===== config.mk =====
export PLATFORM = ihp-sg13g2
export DESIGN_NAME = mano_io_port_flat
export DESIGN_NICKNAME = d
export VERILOG_FILES = /design/src/rtl/mano_io_pkg.sv /design/src/rtl/mano_io_port_if.sv /design/src/rtl/io_sync_fifo.sv /design/src/rtl/mano_io_port.sv /design/src/flat_wrapper.sv
export SDC_FILE = /design/constraint.sdc
export NUM_CORES = 1
export LEC_CHECK = 0
export BUFFER_PORTS_ARGS = -buffer_cell sg13g2_buf_2
export CORE_MARGIN = 20
export CORE_UTILIZATION = 50
export DETAILED_ROUTE_END_ITERATION = 8
export HOLD_SLACK_MARGIN = 0.05
export PLACE_DENSITY = 0.77
export RECOVER_POWER = 50
export SLEW_MARGIN = 20
export SYNTH_ARGS = -nofsm -noshare
export SYNTH_HDL_FRONTEND = slang
export SYNTH_SLANG_ARGS = --single-unit

===== constraint.sdc =====
create_clock -name CLK -period 1 [get_ports CLK]
set_input_delay 0.05 -clock CLK [delete_from_list [all_inputs] [get_ports CLK]]
set_output_delay 0.05 -clock CLK [all_outputs]
set_load 0.01 [all_outputs]

===== src/rtl/mano_io_pkg.sv =====
// Shared definitions for the basic computer's FGI/FGO peripheral endpoint.
package mano_io_pkg;

    localparam int CHAR_W_DEF = 8;

    typedef enum logic [1:0] {
        O_IDLE = 2'd0,
        O_SEND = 2'd1,
        O_GAP  = 2'd2
    } out_state_e;

    localparam logic FGO_RST = 1'b1;

endpackage


===== src/rtl/mano_io_port_if.sv =====
// Bus between the I/O endpoint and its CPU, keyboard and printer neighbours.
interface mano_io_port_if #(
    parameter int CHAR_W = 8
);
    logic [CHAR_W-1:0] inpr;
    logic              fgi;
    logic              clr_fgi;
    logic [CHAR_W-1:0] outr_in;
    logic              ld_outr;
    logic [CHAR_W-1:0] outr;
    logic              fgo;
    logic              out_ovr;
    logic              kbd_valid;
    logic [CHAR_W-1:0] kbd_data;
    logic              kbd_ready;
    logic              prn_valid;
    logic [CHAR_W-1:0] prn_data;
    logic              prn_ready;

    modport slave (
        output inpr, fgi, outr, fgo, out_ovr, kbd_ready, prn_valid, prn_data,
        input  clr_fgi, outr_in, ld_outr, kbd_valid, kbd_data, prn_ready
    );

    modport master (
        input  inpr, fgi, outr, fgo, out_ovr, kbd_ready, prn_valid, prn_data,
        output clr_fgi, outr_in, ld_outr, kbd_valid, kbd_data, prn_ready
    );
endinterface


===== src/rtl/io_sync_fifo.sv =====
// Small synchronous FIFO used as the keyboard character buffer.
module io_sync_fifo #(
    parameter int WIDTH = 8,
    parameter int DEPTH = 4
) (
    input  logic             CLK,
    input  logic             RST,
    input  logic             push_i,
    input  logic [WIDTH-1:0] data_i,
    input  logic             pop_i,
    output logic             full_o,
    output logic             empty_o,
    output logic [WIDTH-1:0] head_o
);
    localparam int AW = $clog2(DEPTH);

    logic [WIDTH-1:0] mem_q [DEPTH];
    logic [AW-1:0]    wr_ptr_q;
    logic [AW-1:0]    rd_ptr_q;
    logic [AW:0]      count_q;
    logic             push_ok_s;
    logic             pop_ok_s;

    assign push_ok_s = push_i & ~full_o;
    assign pop_ok_s  = pop_i & ~empty_o;
    assign full_o    = (count_q == (AW+1)'(DEPTH));
    assign empty_o   = (count_q == '0);
    assign head_o    = mem_q[rd_ptr_q];

    // Storage, wrapping pointers and occupancy; memory is cleared so inpr reads 0 after reset.
    always_ff @(posedge CLK) begin
        if (RST) begin
            for (int i = 0; i < DEPTH; i++) begin
                mem_q[i] <= '0;
            end
            wr_ptr_q <= '0;
            rd_ptr_q <= '0;
            count_q  <= '0;
        end else begin
            if (push_ok_s) begin
                mem_q[wr_ptr_q] <= data_i;
                wr_ptr_q        <= wr_ptr_q + 1'b1;
            end
            if (pop_ok_s) begin
                rd_ptr_q <= rd_ptr_q + 1'b1;
            end
            count_q <= count_q + {{AW{1'b0}}, push_ok_s} - {{AW{1'b0}}, pop_ok_s};
        end
    end
endmodule


===== src/rtl/mano_io_port.sv =====
// Peripheral endpoint driving FGI/INPR from a keyboard buffer and FGO/OUTR toward a printer.
module mano_io_port
    import mano_io_pkg::*;
#(
    parameter int CHAR_W    = CHAR_W_DEF,
    parameter int KBD_DEPTH = 4,
    parameter int PRN_GAP   = 3
) (
    input  logic           CLK,
    input  logic           RST,
    mano_io_port_if.slave  io
);
    localparam int GAP_W = (PRN_GAP > 1) ? $clog2(PRN_GAP) : 1;

    logic              full_s;
    logic              empty_s;
    logic [CHAR_W-1:0] head_s;
    logic              fgi_s;
    logic              pop_s;
    logic              recover_q;

    out_state_e        state_q, state_d;
    logic [CHAR_W-1:0] outr_q, outr_d;
    logic              fgo_q, fgo_d;
    logic              prn_valid_q, prn_valid_d;
    logic              ovr_q, ovr_d;
    logic [GAP_W-1:0]  gap_q, gap_d;

    io_sync_fifo #(
        .WIDTH (CHAR_W),
        .DEPTH (KBD_DEPTH)
    ) u_kbd_fifo (
        .CLK     (CLK),
        .RST     (RST),
        .push_i  (io.kbd_valid),
        .data_i  (io.kbd_data),
        .pop_i   (pop_s),
        .full_o  (full_s),
        .empty_o (empty_s),
        .head_o  (head_s)
    );

    // The recover cycle forces a low FGI after every pop so each character gets its own flag edge.
    assign fgi_s = ~empty_s & ~recover_q;
    assign pop_s = io.clr_fgi & fgi_s;

    assign io.inpr      = head_s;
    assign io.fgi       = fgi_s;
    assign io.kbd_ready = ~full_s;
    assign io.outr      = outr_q;
    assign io.prn_data  = outr_q;
    assign io.fgo       = fgo_q;
    assign io.prn_valid = prn_valid_q;
    assign io.out_ovr   = ovr_q;

    // Input-side recover flag.
    always_ff @(posedge CLK) begin
        if (RST) begin
            recover_q <= 1'b0;
        end else begin
            recover_q <= pop_s;
        end
    end

    // Output channel state registers.
    always_ff @(posedge CLK) begin
        if (RST) begin
            state_q     <= O_IDLE;
            outr_q      <= '0;
            fgo_q       <= FGO_RST;
            prn_valid_q <= 1'b0;
            ovr_q       <= 1'b0;
            gap_q       <= '0;
        end else begin
            state_q     <= state_d;
            outr_q      <= outr_d;
            fgo_q       <= fgo_d;
            prn_valid_q <= prn_valid_d;
            ovr_q       <= ovr_d;
            gap_q       <= gap_d;
        end
    end

    // Output FSM next state; a load outside O_IDLE (even on the edge fgo rises) is only flagged.
    always_comb begin
        state_d     = state_q;
        outr_d      = outr_q;
        fgo_d       = fgo_q;
        prn_valid_d = prn_valid_q;
        ovr_d       = ovr_q;
        gap_d       = gap_q;
        case (state_q)
            O_IDLE: begin
                if (io.ld_outr) begin
                    outr_d      = io.outr_in;
                    fgo_d       = 1'b0;
                    prn_valid_d = 1'b1;
                    state_d     = O_SEND;
                end else begin
                    fgo_d = 1'b1;
                end
            end
            O_SEND: begin
                if (io.ld_outr) begin
                    ovr_d = 1'b1;
                end else begin
                    ovr_d = ovr_q;
                end
                if (io.prn_ready) begin
                    prn_valid_d = 1'b0;
                    if (PRN_GAP == 0) begin
                        fgo_d   = 1'b1;
                        state_d = O_IDLE;
                    end else begin
                        gap_d   = GAP_W'(PRN_GAP - 1);
                        state_d = O_GAP;
                    end
                end else begin
                    prn_valid_d = 1'b1;
                end
            end
            O_GAP: begin
                if (io.ld_outr) begin
                    ovr_d = 1'b1;
                end else begin
                    ovr_d = ovr_q;
                end
                if (gap_q == '0) begin
                    fgo_d   = 1'b1;
                    state_d = O_IDLE;
                end else begin
                    gap_d = gap_q - 1'b1;
                end
            end
            default: begin
                state_d     = O_IDLE;
                fgo_d       = FGO_RST;
                prn_valid_d = 1'b0;
            end
        endcase
    end
endmodule


===== src/flat_wrapper.sv =====
// flat-port wrapper written by rule: the top's interface ports become plain ports
module mano_io_port_flat import mano_io_pkg::*;
#(
    parameter int CHAR_W    = CHAR_W_DEF,
    parameter int KBD_DEPTH = 4,
    parameter int PRN_GAP   = 3
)
  (CLK, RST, io_inpr, io_fgi, io_outr, io_fgo, io_out_ovr, io_kbd_ready, io_prn_valid, io_prn_data, io_clr_fgi, io_outr_in, io_ld_outr, io_kbd_valid, io_kbd_data, io_prn_ready);
  mano_io_port_if #(.CHAR_W(CHAR_W)) io_i ();
  input  logic CLK;
  input  logic RST;
  output wire logic [$bits(io_i.inpr)-1:0] io_inpr;
  output wire logic [$bits(io_i.fgi)-1:0] io_fgi;
  output wire logic [$bits(io_i.outr)-1:0] io_outr;
  output wire logic [$bits(io_i.fgo)-1:0] io_fgo;
  output wire logic [$bits(io_i.out_ovr)-1:0] io_out_ovr;
  output wire logic [$bits(io_i.kbd_ready)-1:0] io_kbd_ready;
  output wire logic [$bits(io_i.prn_valid)-1:0] io_prn_valid;
  output wire logic [$bits(io_i.prn_data)-1:0] io_prn_data;
  input wire logic [$bits(io_i.clr_fgi)-1:0] io_clr_fgi;
  input wire logic [$bits(io_i.outr_in)-1:0] io_outr_in;
  input wire logic [$bits(io_i.ld_outr)-1:0] io_ld_outr;
  input wire logic [$bits(io_i.kbd_valid)-1:0] io_kbd_valid;
  input wire logic [$bits(io_i.kbd_data)-1:0] io_kbd_data;
  input wire logic [$bits(io_i.prn_ready)-1:0] io_prn_ready;
  assign io_inpr = io_i.inpr;
  assign io_fgi = io_i.fgi;
  assign io_outr = io_i.outr;
  assign io_fgo = io_i.fgo;
  assign io_out_ovr = io_i.out_ovr;
  assign io_kbd_ready = io_i.kbd_ready;
  assign io_prn_valid = io_i.prn_valid;
  assign io_prn_data = io_i.prn_data;
  assign io_i.clr_fgi = io_clr_fgi;
  assign io_i.outr_in = io_outr_in;
  assign io_i.ld_outr = io_ld_outr;
  assign io_i.kbd_valid = io_kbd_valid;
  assign io_i.kbd_data = io_kbd_data;
  assign io_i.prn_ready = io_prn_ready;
  mano_io_port #(.CHAR_W(CHAR_W), .KBD_DEPTH(KBD_DEPTH), .PRN_GAP(PRN_GAP)) u_core (.CLK(CLK), .RST(RST), .io(io_i));
endmodule

=== After elaboration in Yosys (flattened, before gate mapping) ===
Memory sizes are Yosys's and may differ from the RTL's. A register that Yosys moved wholly into a read port is not among the register bits.
Index checks and enable logic that the tools add are counted.

* Bits of input ports: 22
* Register bits after elaboration: 23
* Memory bits (writable): 32
* Word-level logic and storage cells: 66
* Memories: 1
* Output and inout port bits: 29

{| class="wikitable"
|+ Memory list
! name !! words !! bits a word !! read ports !! clocked after memory_dff !! write ports !! RTL line !! RTL
|-
| u_core.u_kbd_fifo.mem_q || 4 || 8 || 1 || 1 || 4 || io_sync_fifo.sv:17 || <nowiki>logic [WIDTH-1:0] mem_q [DEPTH];</nowiki>
|}

* Reduce and logical (&&, ||, !) cells: 12
* Add/sub/neg operators: 5
* Bitwise logic cells: 9
* Multiplexer cells: 22
* Equality and inequality tests: 7

{| class="wikitable"
|+ Operator list
! operator !! number
|-
| $mux 2 || 7
|-
| $mux 1 || 10
|-
| $mux 8 || 1
|-
| $reduce_and 2->1 || 4
|-
| $reduce_or 8->1 || 1
|-
| $ne 2x2->1 const B || 3
|-
| $pmux 1 s3 || 2
|-
| $pmux 2 s3 || 1
|-
| $reduce_and 3->1 || 2
|-
| $not 1->1 || 5
|-
| $add 2x1->2 const B || 2
|-
| $and 1x1->1 || 4
|-
| $logic_not 2->1 || 2
|-
| $pmux 2 s2 || 1
|-
| $add 3x1->3 || 1
|-
| $eq 3x3->1 const B || 1
|-
| $logic_not 3->1 || 1
|-
| $sub 3x1->3 || 1
|-
| $eq 2x1->1 const B || 1
|-
| $eq 2x2->1 const B || 1
|-
| $ne 2x1->1 const B || 1
|-
| $reduce_bool 2->1 || 1
|-
| $reduce_or 2->1 || 1
|-
| $sub 2x1->2 const B || 1
|}

=== Longest topological paths before layout ===
Gate-level depths: netlist (run 1).

* Depth after elaboration: 8
* Gate-level depth with buffers: 6
* Depth with buffers taken out: 4

=== Cells and area by module ===
From an unflattened synthesis (run 1), not the netlist that was laid out.

* Cells, all modules: 270
* Area, all modules: 5464.9 sq um

{| class="wikitable"
|+ By module, submodules not included
! module !! cells an instance !! times used !! seq. area each (sq um) !! area each (sq um)
|-
| io_sync_fifo || 182 || 1 || 2008.5 || 4006.2
|-
| mano_io_port || 88 || 1 || 783.8 || 1458.7
|}

=== Worst setup path before layout (run 1) ===
Ideal clock, no wire load.

* Path kind: flip-flop to flip-flop
* Start point: register u_core.u_kbd_fifo.count_q[1]
* End point: memory u_core.u_kbd_fifo.mem_q[3][6]
* Setup time: 0.124 ns
* Arrival time: 0.766 ns
* Clock period less this slack: 0.891 ns
* Data required time: 0.876 ns
* Slack: 0.109 ns
* Cell stages (with the launch flop): 6
* Cells stage by stage: dfrbpq_1 > nor2_2 > a21oi_2 > buf_8 > nand2b_1 > a21oi_2

{| class="wikitable"
|+ RTL lines
! element !! RTL line !! RTL
|-
| from (decl) || io_sync_fifo.sv:20 || <nowiki>logic [AW:0] count_q;</nowiki>
|-
| from (signal assigned) || io_sync_fifo.sv:47 || <nowiki>count_q <= count_q + {{AW{1'b0}}, push_ok_s} - {{AW{1'b0}}, pop_ok_s};</nowiki>
|-
| to (decl) || io_sync_fifo.sv:17 ||
|}

==> impl_metrics.py, run 1 <==
metrics = {
    "min_path": {
        "min_from": "RST",
        "min_delay_path_depth": 3,
        "min_to": "u_core.u_kbd_fifo.count_q[1]$_SDFF_PP0_",
        "min-delay-path-class": "in -> reg",
    },
    "routing": {
        "wl_per_cell_um": 23.4,
        "wl_um": 10600,
        "drtAntennaViolNets": 0,
        "highest_layer": "Metal4",
        "via_count": 2508,
        "drt_pass1_iterations": 4,
        "wl_metal4_um": 539,
        "drc_errors": 0,
        "drt-vias-per-instance": 5.55,
        "metal2Wirelength_um": 6030,
        "drt-initial-drc-count": 186,
        "route.metal3.wl_um": 4020,
    },
    "die": {
        "start_util_pct": 51.8,
        "io_pins": 51,
        "n_tap_cell": 0,
        "core_area_sq_um": 9950,
        "dieArea_sq_um": 20000,
        "dieWidth_um": 142,
        "rows": 26,
        "die_y_um": 142,
    },
    "sta": {
        "setup_viol": 0,
        "drv_fanout": 1,
        "setup_slack_ps": 19.9,
        "hold_violations": 0,
        "max_freq_mhz": 1020,
        "period_share_pct": 98.0,
        "fin_crit_ps": 980,
        "worst_pin_slew_ps": 213,
        "slew_violations": 0,
        "clock_skew_ps": 2.82,
        "slew_headroom_pct": 91.5,
        "rsz0062_at_grt": "yes",
    },
    "yosys": {
        "synthCells": 297,
        "synth_area_sq_um": 5160,
        "yosys_warnings": 1,
        "ys_seq_area_share_pct": 54.1,
        "ys_ff_latch": 57,
        "avgSynthCellArea_sq_um": 17.4,
        "yosysUniqueCellTypes": 26,
    },
    "pwr": {
        "finalPower_mw": 5.72,
        "peakVddDrop_uv": 8210,
        "p_leak_nw": 234,
        "power.density_nw_per_um2": 835,
    },
    "clocking": {
        "insertion_delay_ps": 320,
        "tritoncts": "built",
        "cts_buffers": 17,
        "clkTransAtPathRegs_ps": 30,
        "clock_sinks": 57,
        "cts-root-buf": "buf_4",
        "clk_path_buf_depth": 2,
        "htreeDepth": 4,
    },
    "placement": {
        "place_ws_ps": 54.2,
        "gp_congestion": 0.486,
        "portBuffers": 50,
        "dp_hpwl_um": 7440,
    },
    "critical_path": {
        "crit_type": "reg -> out",
        "crit_required_ps": 950,
        "critPathArrivalTime_ps": 930,
        "r2r_cells": 5,
        "r2r_setup_slack_ps": 50,
        "r2r-start": "u_core.u_kbd_fifo.count_q[2]$_SDFF_PP0_",
        "r2r-end": "u_core.u_kbd_fifo.mem_q[3][6]$_DFFE_PP_",
        "cp-end-kind": "output pin",
        "worst_setup_path_start_kind": "flop",
        "worstPathMaxFanout": 8,
    },
    "final_layout": {
        "post-route-util_pct": 68.8,
        "antenna_cells": 0,
        "drive_above_1_share_pct": 16.6,
        "syn_to_final_growth_pct": 32.7,
        "nets": 469,
    },
    "flow_run": {
        "cap_violations": 0,
    },
    "status": {
        "status": "finished, violations left",
        "violations": "fanout limit",
    },
    "grt": {
        "grt_pass1_wl_um": 16400,
        "grt_max_degree": 17,
        "antenna_found_initial": 0,
        "track_usage_pct": 7.43,
        "grt_overflow": 0,
        "grt_pass1_vias": 2535,
    },
}
sequential cells by signal, summed over array words and instances, names as in the netlist, named ones only:
register and flops:
u_core.u_kbd_fifo.rd_ptr_q 2, u_core.state_q 2, u_core.io.out_ovr 1, u_core.u_kbd_fifo.wr_ptr_q 2
u_core.u_kbd_fifo.mem_q 32, u_core.io.outr 8, u_core.recover_q 1, u_core.io.fgo 1
u_core.io.prn_valid 1, u_core.gap_q 2, u_core.u_kbd_fifo.count_q 3
critical path: stages (launching register included):
cell      delay (ps)
dfrbpq_2         200
buf_16            90
mux4_1           220
buf_2             90
metal layers:
| layer | vias to the layer above | global-route usage (%) |
|---|---|---|
| Metal3 | 75 | 9.95 |
| Metal5 | - | 0 |
| Metal1 | 1311 | - |
| Metal2 | 1122 | 20.6 |
| Metal4 | 0 | 0.568 |
synth_stat cells:
master | n | area (sq um)
buf_8 | 2 | 47.2
nand3_1 | 14 | 127
nand2_1 | 54 | 392
inv_1 | 8 | 43.5
a21oi_1 | 47 | 426
mux4_1 | 8 | 305
buf_2 | 4 | 36.3
a221oi_1 | 2 | 29.0
nand2b_1 | 21 | 191
xnor2_1 | 3 | 43.5
nand3b_1 | 4 | 50.8
xor2_1 | 1 | 14.5
o21ai_1 | 16 | 145
nor2_2 | 1 | 10.9
tiehi | 1 | 7.26
buf_4 | 3 | 43.5
or2_1 | 3 | 27.2
nor2b_1 | 2 | 18.1
nor3_1 | 5 | 45.4
a21oi_2 | 5 | 72.6
nor2_1 | 13 | 94.3
a21o_1 | 4 | 50.8
nand4_1 | 2 | 21.8
and2_1 | 1 | 9.07
dfrbpq_1 | 57 | 2790
buf_1 | 16 | 116
power by group:
group	internal, mW	switching [mW]
logic	0.262	0.273
clock network	1.22	0.695
registers	3.21	0.0497
final cells by class:
type / count / area (sq um)
Fill cell: 480 / 3110
Sequential cell: 57 / 2800
Multi-Input combinational cell: 206 / 2100
Timing Repair Buffer: 100 / 1060
Tie cell: 57 / 414
Clock buffer: 17 / 392
Inverter: 8 / 43.5
Clock inverter: 7 / 38.1
through the flow:
stage	instances	hold WS [ps]	instance area (sq um)	setup TNS [ps]
global placement	406	221	6000	0
CTS	451	264	6820	-4.03
finish	452	274	6850	0
global route	452	265	6850	-189
detailed placement	406	225	6000	0
floorplan	353	156	5570	0
worst max-delay path by stage:
stage / from / end / slack [ps]
after global routing: flop / io_inpr[0] / -30
final: flop / io_inpr[2] / 20
after floorplan: u_core.u_kbd_fifo.count_q[1]$_SDFF_PP0_ / u_core.u_kbd_fifo.mem_q[3][6]$_DFFE_PP_ / 110
after CTS: flop / io_inpr[0] / -2
after global placement: u_core.u_kbd_fifo.count_q[0]$_SDFF_PP0_ / u_core.u_kbd_fifo.mem_q[0][6]$_SDFFCE_PN0P_ / 100
after detailed placement: u_core.u_kbd_fifo.count_q[0]$_SDFF_PP0_ / u_core.u_kbd_fifo.mem_q[1][3]$_SDFFCE_PN0P_ / 50
layout by cell type, fill, tap and decap left out:
master / count
dlygate4sd3_1: 21
mux4_1: 8
xor2_1: 1
buf_2: 38
nor2b_1: 2
nor3_2: 2
buf_4: 4
dfrbpq_1: 55
nand3_1: 14
a221oi_1: 2
xnor2_1: 3
and2_2: 1
nand2_2: 1
nand3b_1: 4
tiehi: 57
a21oi_1: 46
a21o_2: 2
o21ai_1: 16
nor2_1: 13
a21o_1: 2
buf_1: 36
dfrbpq_2: 2
buf_16: 1
nor3_1: 3
inv_1: 15
or2_1: 3
nand2_1: 53
nor2_2: 1
nand4_1: 2
a21oi_2: 6
buf_8: 17
nand2b_1: 21
repair_timing:
item                                    in CTS  in global routing
pin swaps                                    1                  3
endpoints found under the setup margin       9                 31
hold buffers                                21                  0
gates resized for setup                      6                 13
endpoints found under the hold margin       54                  0
setup buffers                                1                  1
cell families (layout without fill, tap and decap cells):
kind of cell              Yosys count  in the layout  share of synthesized area, %
and+or+nand+nor                   120            120                          19.1
AOI/OAI and AO/OA                  74             74                          14.0
DFF                                57             57                          54.1
buffers and inverters              33            132                          5.56
muxes                               8              8                          5.91
xor gates and xnor gates            4              4                          1.13
other                               1             57                         0.141
Power figures use the tool's default switching activity.
==> run 2: changes to the inputs <==
--- a/config.mk
+++ b/config.mk
@@ -6,11 +6,10 @@
 export NUM_CORES = 1
 export LEC_CHECK = 0
 export BUFFER_PORTS_ARGS = -buffer_cell sg13g2_buf_2
-export CORE_MARGIN = 20
 export CORE_UTILIZATION = 50
 export DETAILED_ROUTE_END_ITERATION = 8
 export HOLD_SLACK_MARGIN = 0.05
-export PLACE_DENSITY = 0.77
+export PLACE_DENSITY = 0.74
 export RECOVER_POWER = 50
 export SLEW_MARGIN = 20
 export SYNTH_ARGS = -nofsm -noshare
==> constraint.sdc (replaced) <==
create_clock -name CLK -period 1 [get_ports CLK]
set_input_delay 0.05 -clock CLK [delete_from_list [all_inputs] [get_ports CLK]]
set_output_delay 0.05 -clock CLK [all_outputs]
set_load 0.1 [all_outputs]
==> run 2 against run 1 <==
Net effect: the run ends with fanout limit, setup timing unresolved; die area shrank 6.9%; clock-buffer cell count unchanged; sequential share of layout area shrank 1.2 points; clock power barely moved; worst hold slack lost 4.6 ps; sequential power hardly changed; design area rose by 3.2%; core utilization rose by 2.2 points; via count decreased by 1.8%; register-to-register slack worse by 70 ps; critical path type unchanged; critical endpoint is now io_inpr[7]; largest cell class unchanged.
==> impl_metrics.py, run 2 (synthesis gave the netlist of run 1 again) <==
metrics = {
    "final_layout": {
        "instances_no_fill": 457,
        "largest_reg_flops": 32,
        "top_register": "u_core.u_kbd_fifo.mem_q",
        "multi_input_area_sq_um": 2080,
        "fill_cells": 476,
        "syn_to_final_growth_pct": 36.9,
        "drive_above_1_share_pct": 19.3,
        "nets": 474,
        "ff_latch_area_sq_um": 2800,
        "layout_commonest_cell": "tiehi",
        "mostFrequentLayoutCells": "tiehi (57), nand2_1 (52), dfrbpq_1 (52)",
        "antenna_cells": 0,
    },
    "die": {
        "rows": 26,
        "n_tap_cell": 0,
        "start_util_pct": 51.8,
        "dieArea_sq_um": 18700,
        "core_area_sq_um": 9950,
        "io_pins": 51,
        "die_y_um": 137,
        "dieWidth_um": 137,
    },
    "grt": {
        "track_usage_pct": 7.56,
        "grt_overflow": 0,
        "antenna_found_initial": 0,
        "grt_pass1_wl_um": 15500,
        "grt_max_degree": 17,
        "grt_pass1_vias": 2563,
    },
    "sta": {
        "drv_fanout": 1,
        "worst_pin_slew_ps": 231,
        "slew_headroom_pct": 90.8,
        "setup_slack_ps": -68.6,
        "rsz0062_at_grt": "yes",
        "setup_viol": 16,
        "period_share_pct": 107,
        "fin_tns_setup_ps": -408,
        "hold_ws_ps": 269,
        "clock_skew_ps": 3.86,
        "hold_violations": 0,
        "fin_crit_ps": 1070,
        "slew_violations": 0,
        "max_freq_mhz": 936,
    },
    "placement": {
        "dp_hpwl_um": 6810,
        "place_ws_ps": 54.7,
        "gp_congestion": 0.471,
        "placedCellCount": 406,
        "portBuffers": 50,
    },
    "status": {
        "status": "finished, violations left",
        "violations": "fanout limit, setup timing",
    },
    "critical_path": {
        "worstPathMaxFanout": 8,
        "worst_setup_path_start_kind": "flop",
        "r2r_cells": 6,
        "critPathArrivalTime_ps": 1020,
        "r2r_setup_slack_ps": -20,
        "path_cells": "buf_16, mux4_1, buf_16",
        "critPathSlowestCell": "mux4_1",
        "crit_top_cell": "buf_16",
        "cp-end-kind": "output pin",
        "slowest_delay_ps": 270,
        "crit_type": "reg -> out",
        "crit_required_ps": 950,
    },
    "min_path": {
        "min_delay_path_depth": 4,
        "min-delay-path-class": "in -> reg",
    },
    "routing": {
        "drtAntennaViolNets": 0,
        "drt_pass1_iterations": 4,
        "drt-vias-per-instance": 5.39,
        "drc_errors": 0,
        "wl_um": 9790,
        "drt-initial-drc-count": 209,
        "via_count": 2463,
        "wl_per_cell_um": 21.4,
    },
    "clocking": {
        "cts-root-buf": "buf_4",
        "htreeDepth": 4,
        "insertion_delay_ps": 330,
        "clkTransAtPathRegs_ps": 30,
        "tritoncts": "built",
        "clock_sinks": 57,
        "cts_buffers": 17,
        "clk_path_buf_depth": 2,
    },
    "pwr": {
        "power.density_nw_per_um2": 852,
        "p_leak_nw": 227,
        "peakVddDrop_uv": 5900,
        "finalPower_mw": 6.02,
    },
    "flow_run": {
        "cap_violations": 0,
    },
}
-- run 2: cell count changes in the layout (fill, tap and decap cells not counted), moves of 2 or more --
cell	change
a21oi_1	+3
a21oi_2	-3
buf_1	-10
buf_2	+6
buf_4	-2
buf_8	+10
dfrbpq_1	-3
dfrbpq_2	+3
-- run 2: final timing paths --
kind,start,end
setup / recovery,flop,io_inpr[7]
hold / removal,io_outr_in[3],u_core.io.outr[3]$_SDFFE_PP0P_
setup reg to reg,u_core.u_kbd_fifo.count_q[1]$_SDFF_PP0_,u_core.u_kbd_fifo.mem_q[0][1]$_SDFFCE_PN0P_
hold reg to reg,u_core.io.out_ovr$_SDFFE_PP0P_,u_core.io.out_ovr$_SDFFE_PP0P_
-- run 2: cell type report --
| cell class | count | area share, % |
|---|---|---|
| clock buffer | 17 | 5.55 |
| tie | 57 | 5.86 |
| multi-input combinational | 206 | 29.4 |
| timing repair buffer | 105 | 18.3 |
| clock inverter | 7 | 0.539 |
| sequential | 57 | 39.7 |
| inverter | 8 | 0.616 |
-- run 2: routing by layer --
layer   GRT usage [%]  wire (um)  vias up
Metal4          0.279        294        0
Metal5              0          0        -
Metal1              -          -     1321
Metal2           20.3       5660     1097
Metal3           10.8       3830       45
-- run 2: metrics by stage --
step | instance area (sq um) | util, %
2_1_floorplan | 5570 | -
3_3_place_gp | 6050 | 60.7
3_5_place_dp | 6050 | 60.7
4_1_cts | 6980 | 70.1
5_1_grt | 7060 | 71.0
6_report | 7060 | 71.0
-- run 2: what timing repair did --
item                                    CTS  global route
gates resized for setup                  25            10
hold endpoints to repair                 55             0
hold buffers                             21             0
setup buffers                             1             6
endpoints found under the setup margin   10            36
pin swaps                                 2             2
-- run 2: worst max-delay path: cells and delay by family, from the launching register on --
| family | cells | cell delay [ps] |
|---|---|---|
| buffers and inverters | 2 | 210 |
| flip-flops | 1 | 210 |
| multiplexers | 1 | 270 |
-- run 2: power breakdown --
part           switching (mW)  internal, mW
Clock                   0.684          1.22
Sequential             0.0490          3.22
Combinational           0.521         0.325
==> run 3: changes to the inputs <==
--- a/config.mk
+++ b/config.mk
@@ -5,10 +5,11 @@
 export SDC_FILE = /design/constraint.sdc
 export NUM_CORES = 1
 export LEC_CHECK = 0
+export ABC_AREA = 1
 export BUFFER_PORTS_ARGS = -buffer_cell sg13g2_buf_2
 export CORE_UTILIZATION = 50
 export DETAILED_ROUTE_END_ITERATION = 8
-export HOLD_SLACK_MARGIN = 0.05
+export MAX_ROUTING_LAYER = Metal4
 export PLACE_DENSITY = 0.74
 export RECOVER_POWER = 50
 export SLEW_MARGIN = 20
==> run 3 against run 2 <==
Net effect: the flow still finishes with violations (fanout limit, setup timing); non-clock buffer count rose by 28; sequential power rose by 9.5%; area after synthesis shrank 5.1%; first-iteration DRC count is 38% higher; via count rose by 14%; clock-buffer cell count rose by 8; register-to-register slack got worse by 120 ps; critical path depth increased by 1; sequential cell count unchanged; wire length rose by 21%; total power grew 37%; critical endpoint is now io_inpr[1]; largest cell class unchanged; highest routed layer unchanged.
==> impl_metrics.py, run 3 <==
metrics = {
    "pwr": {
        "p_leak_nw": 178,
        "pwr-share-seq_pct": 43.5,
        "p_comb_share_pct": 31.4,
        "p_switching_mw": 2.37,
        "power.density_nw_per_um2": 1060,
        "p_sw_share_pct": 28.8,
        "internal_power_mw": 5.85,
        "peakVddDrop_uv": 12600,
        "pwr-share-clk_pct": 25.0,
        "finalPower_mw": 8.22,
    },
    "sta": {
        "worst_pin_slew_ps": 253,
        "hold_ws_ps": 78.0,
        "setup_slack_ps": -176,
        "clock_skew_ps": 4.74,
        "slew_violations": 0,
        "setup_viol": 49,
        "hold_violations": 0,
        "fin_crit_ps": 1180,
        "period_share_pct": 118,
        "max_freq_mhz": 850,
        "rsz0062_at_grt": "yes",
        "slew_headroom_pct": 89.9,
        "drv_fanout": 1,
        "fin_tns_setup_ps": -4110,
    },
    "final_layout": {
        "drive_above_1_share_pct": 34.9,
        "layout_commonest_cell": "tiehi",
        "antenna_cells": 0,
        "post-route-util_pct": 83.6,
        "syn_to_final_growth_pct": 58.9,
        "top_register": "u_core.u_kbd_fifo.mem_q",
        "largest_reg_flops": 32,
        "instances_no_fill": 516,
        "nets": 525,
        "fill_cells": 301,
        "mostFrequentLayoutCells": "tiehi (57), buf_2 (54), dfrbpq_1 (54)",
        "final_area_sq_um": 7780,
    },
    "grt": {
        "grtUsagemetal4_pct": 0.184,
        "track_usage_pct": 12.3,
        "antenna_found_initial": 0,
        "grt.metal2_usage_pct": 24.4,
        "top_usage_layer": "Metal2",
        "grt_pass1_wl_um": 17400,
        "grt_max_degree": 17,
        "use_metal3_pct": 12.3,
        "grt_overflow": 0,
        "grt_pass1_vias": 2735,
    },
    "clocking": {
        "cts_buffers": 17,
        "clkTransAtPathRegs_ps": 30,
        "htreeDepth": 4,
        "tritoncts": "built",
        "cts-root-buf": "buf_4",
        "clock_sinks": 57,
        "insertion_delay_ps": 330,
        "clk_path_buf_depth": 2,
    },
    "critical_path": {
        "cp-end-kind": "output pin",
        "r2r-start": "u_core.u_kbd_fifo.count_q[0]$_SDFF_PP0_",
        "crit_required_ps": 950,
        "worstPathMaxFanout": 6,
        "crit_type": "reg -> out",
        "critPathArrivalTime_ps": 1130,
        "worst_setup_path_start_kind": "flop",
    },
    "die": {
        "die_y_um": 134,
        "n_tap_cell": 0,
        "rows": 25,
        "dieArea_sq_um": 17900,
        "dieWidth_um": 134,
        "start_util_pct": 52.6,
        "io_pins": 51,
        "core_area_sq_um": 9300,
    },
    "placement": {
        "postPlaceCellArea_sq_um": 6330,
        "dp_hpwl_um": 7190,
        "gp_congestion": 0.598,
        "place_ws_ps": -114,
        "portBuffers": 50,
        "placedCellCount": 435,
    },
    "routing": {
        "via_count": 2802,
        "drt-vias-per-instance": 5.43,
        "drt-initial-drc-count": 289,
        "wl_per_cell_um": 22.9,
        "drtAntennaViolNets": 0,
        "drt_pass1_iterations": 4,
        "drc_errors": 0,
        "wl_um": 11800,
    },
    "yosys": {
        "yosysUniqueCellTypes": 23,
        "synth_top_cell_area_share_pct": 57.0,
        "synthCells": 313,
        "ys_top_cells_by_area": "dfrbpq_1 (57%), o21ai_1 (8.3%), nand2_1 (7.1%)",
        "synth_area_sq_um": 4900,
        "avgSynthCellArea_sq_um": 15.6,
        "synth_flop_cell": "dfrbpq_1",
        "yosysMostFrequentCell": "dfrbpq_1",
        "yosys_warnings": 1,
        "ys_ff_latch": 57,
        "yosys.area.top_type": "dfrbpq_1",
        "ys_seq_area_share_pct": 57.0,
        "synth.cells.most_frequent": "dfrbpq_1 (57), nand2_1 (48), o21ai_1 (45)",
    },
    "min_path": {
        "min_from": "io_kbd_valid",
        "min-delay-path-class": "in -> reg",
    },
    "flow_run": {
        "cap_violations": 0,
    },
    "status": {
        "violations": "fanout limit, setup timing",
        "status": "finished, violations left",
    },
}
## run 3: worst paths after layout
kind / end / slack, ps / cells past startpoint
setup / recovery: io_inpr[1] / -180 / 4
hold / removal: u_core.u_kbd_fifo.wr_ptr_q[1]$_SDFFE_PP0P_ / 80 / 6
setup reg to reg: u_core.u_kbd_fifo.count_q[2]$_SDFF_PP0_ / -140 / 10
hold reg to reg: u_core.u_kbd_fifo.mem_q[2][0]$_SDFFCE_PN0P_ / 290 / 2
## run 3: kinds of logic (layout without fill, tap and decap cells)
family          count (synthesis)  after routing  synth area share [%]
simple gates                  101            101                  17.5
flops                          57             57                  57.0
compound gates                 87             87                  16.4
xor+xnor                        1              1                 0.297
buf+inv                        66            213                  8.64
other cells                     1             57                 0.148
## run 3: repair_timing
item	4_1_cts	5_1_grt
setup buffers	20	11
endpoints found under the hold margin	41	0
hold buffers	19	0
pin swaps	11	14
gates resized for setup	36	41
setup endpoints to repair	38	52
## run 3: critical path: stages, from the launching register on
cell,delay [ps]
dfrbpq_2,260
buf_8,120
a21oi_2,50
a22oi_1,210
buf_16,150
## run 3: cell type report
cell class	count	area, sq um	area share [%]
sequential	57	2800	36.0
multi-input combinational	189	1920	24.7
timing repair buffer	133	1830	23.6
clock buffer	25	450	5.78
tie	57	414	5.32
inverter	48	321	4.13
clock inverter	7	38.1	0.490
## run 3: power groups by stage
stage	logic [mW]	clock network, mW	registers, mW
final	2.58	2.06	3.58
after global routing	2.71	2.19	3.60
after CTS	2.39	2.04	3.57
after detailed placement	2.03	0	3.59
after global placement	2.00	0	3.58
after floorplan	1.28	0	3.67
## run 3: layer usage
| metal | vias up | wire (um) | share of wire, % |
|---|---|---|---|
| Metal2 | 1281 | 6630 | 56 |
| Metal3 | 124 | 4450 | 38 |
| Metal5 | - | 0 | 0 |
| Metal4 | 0 | 747 | 6.3 |
| Metal1 | 1397 | - | - |
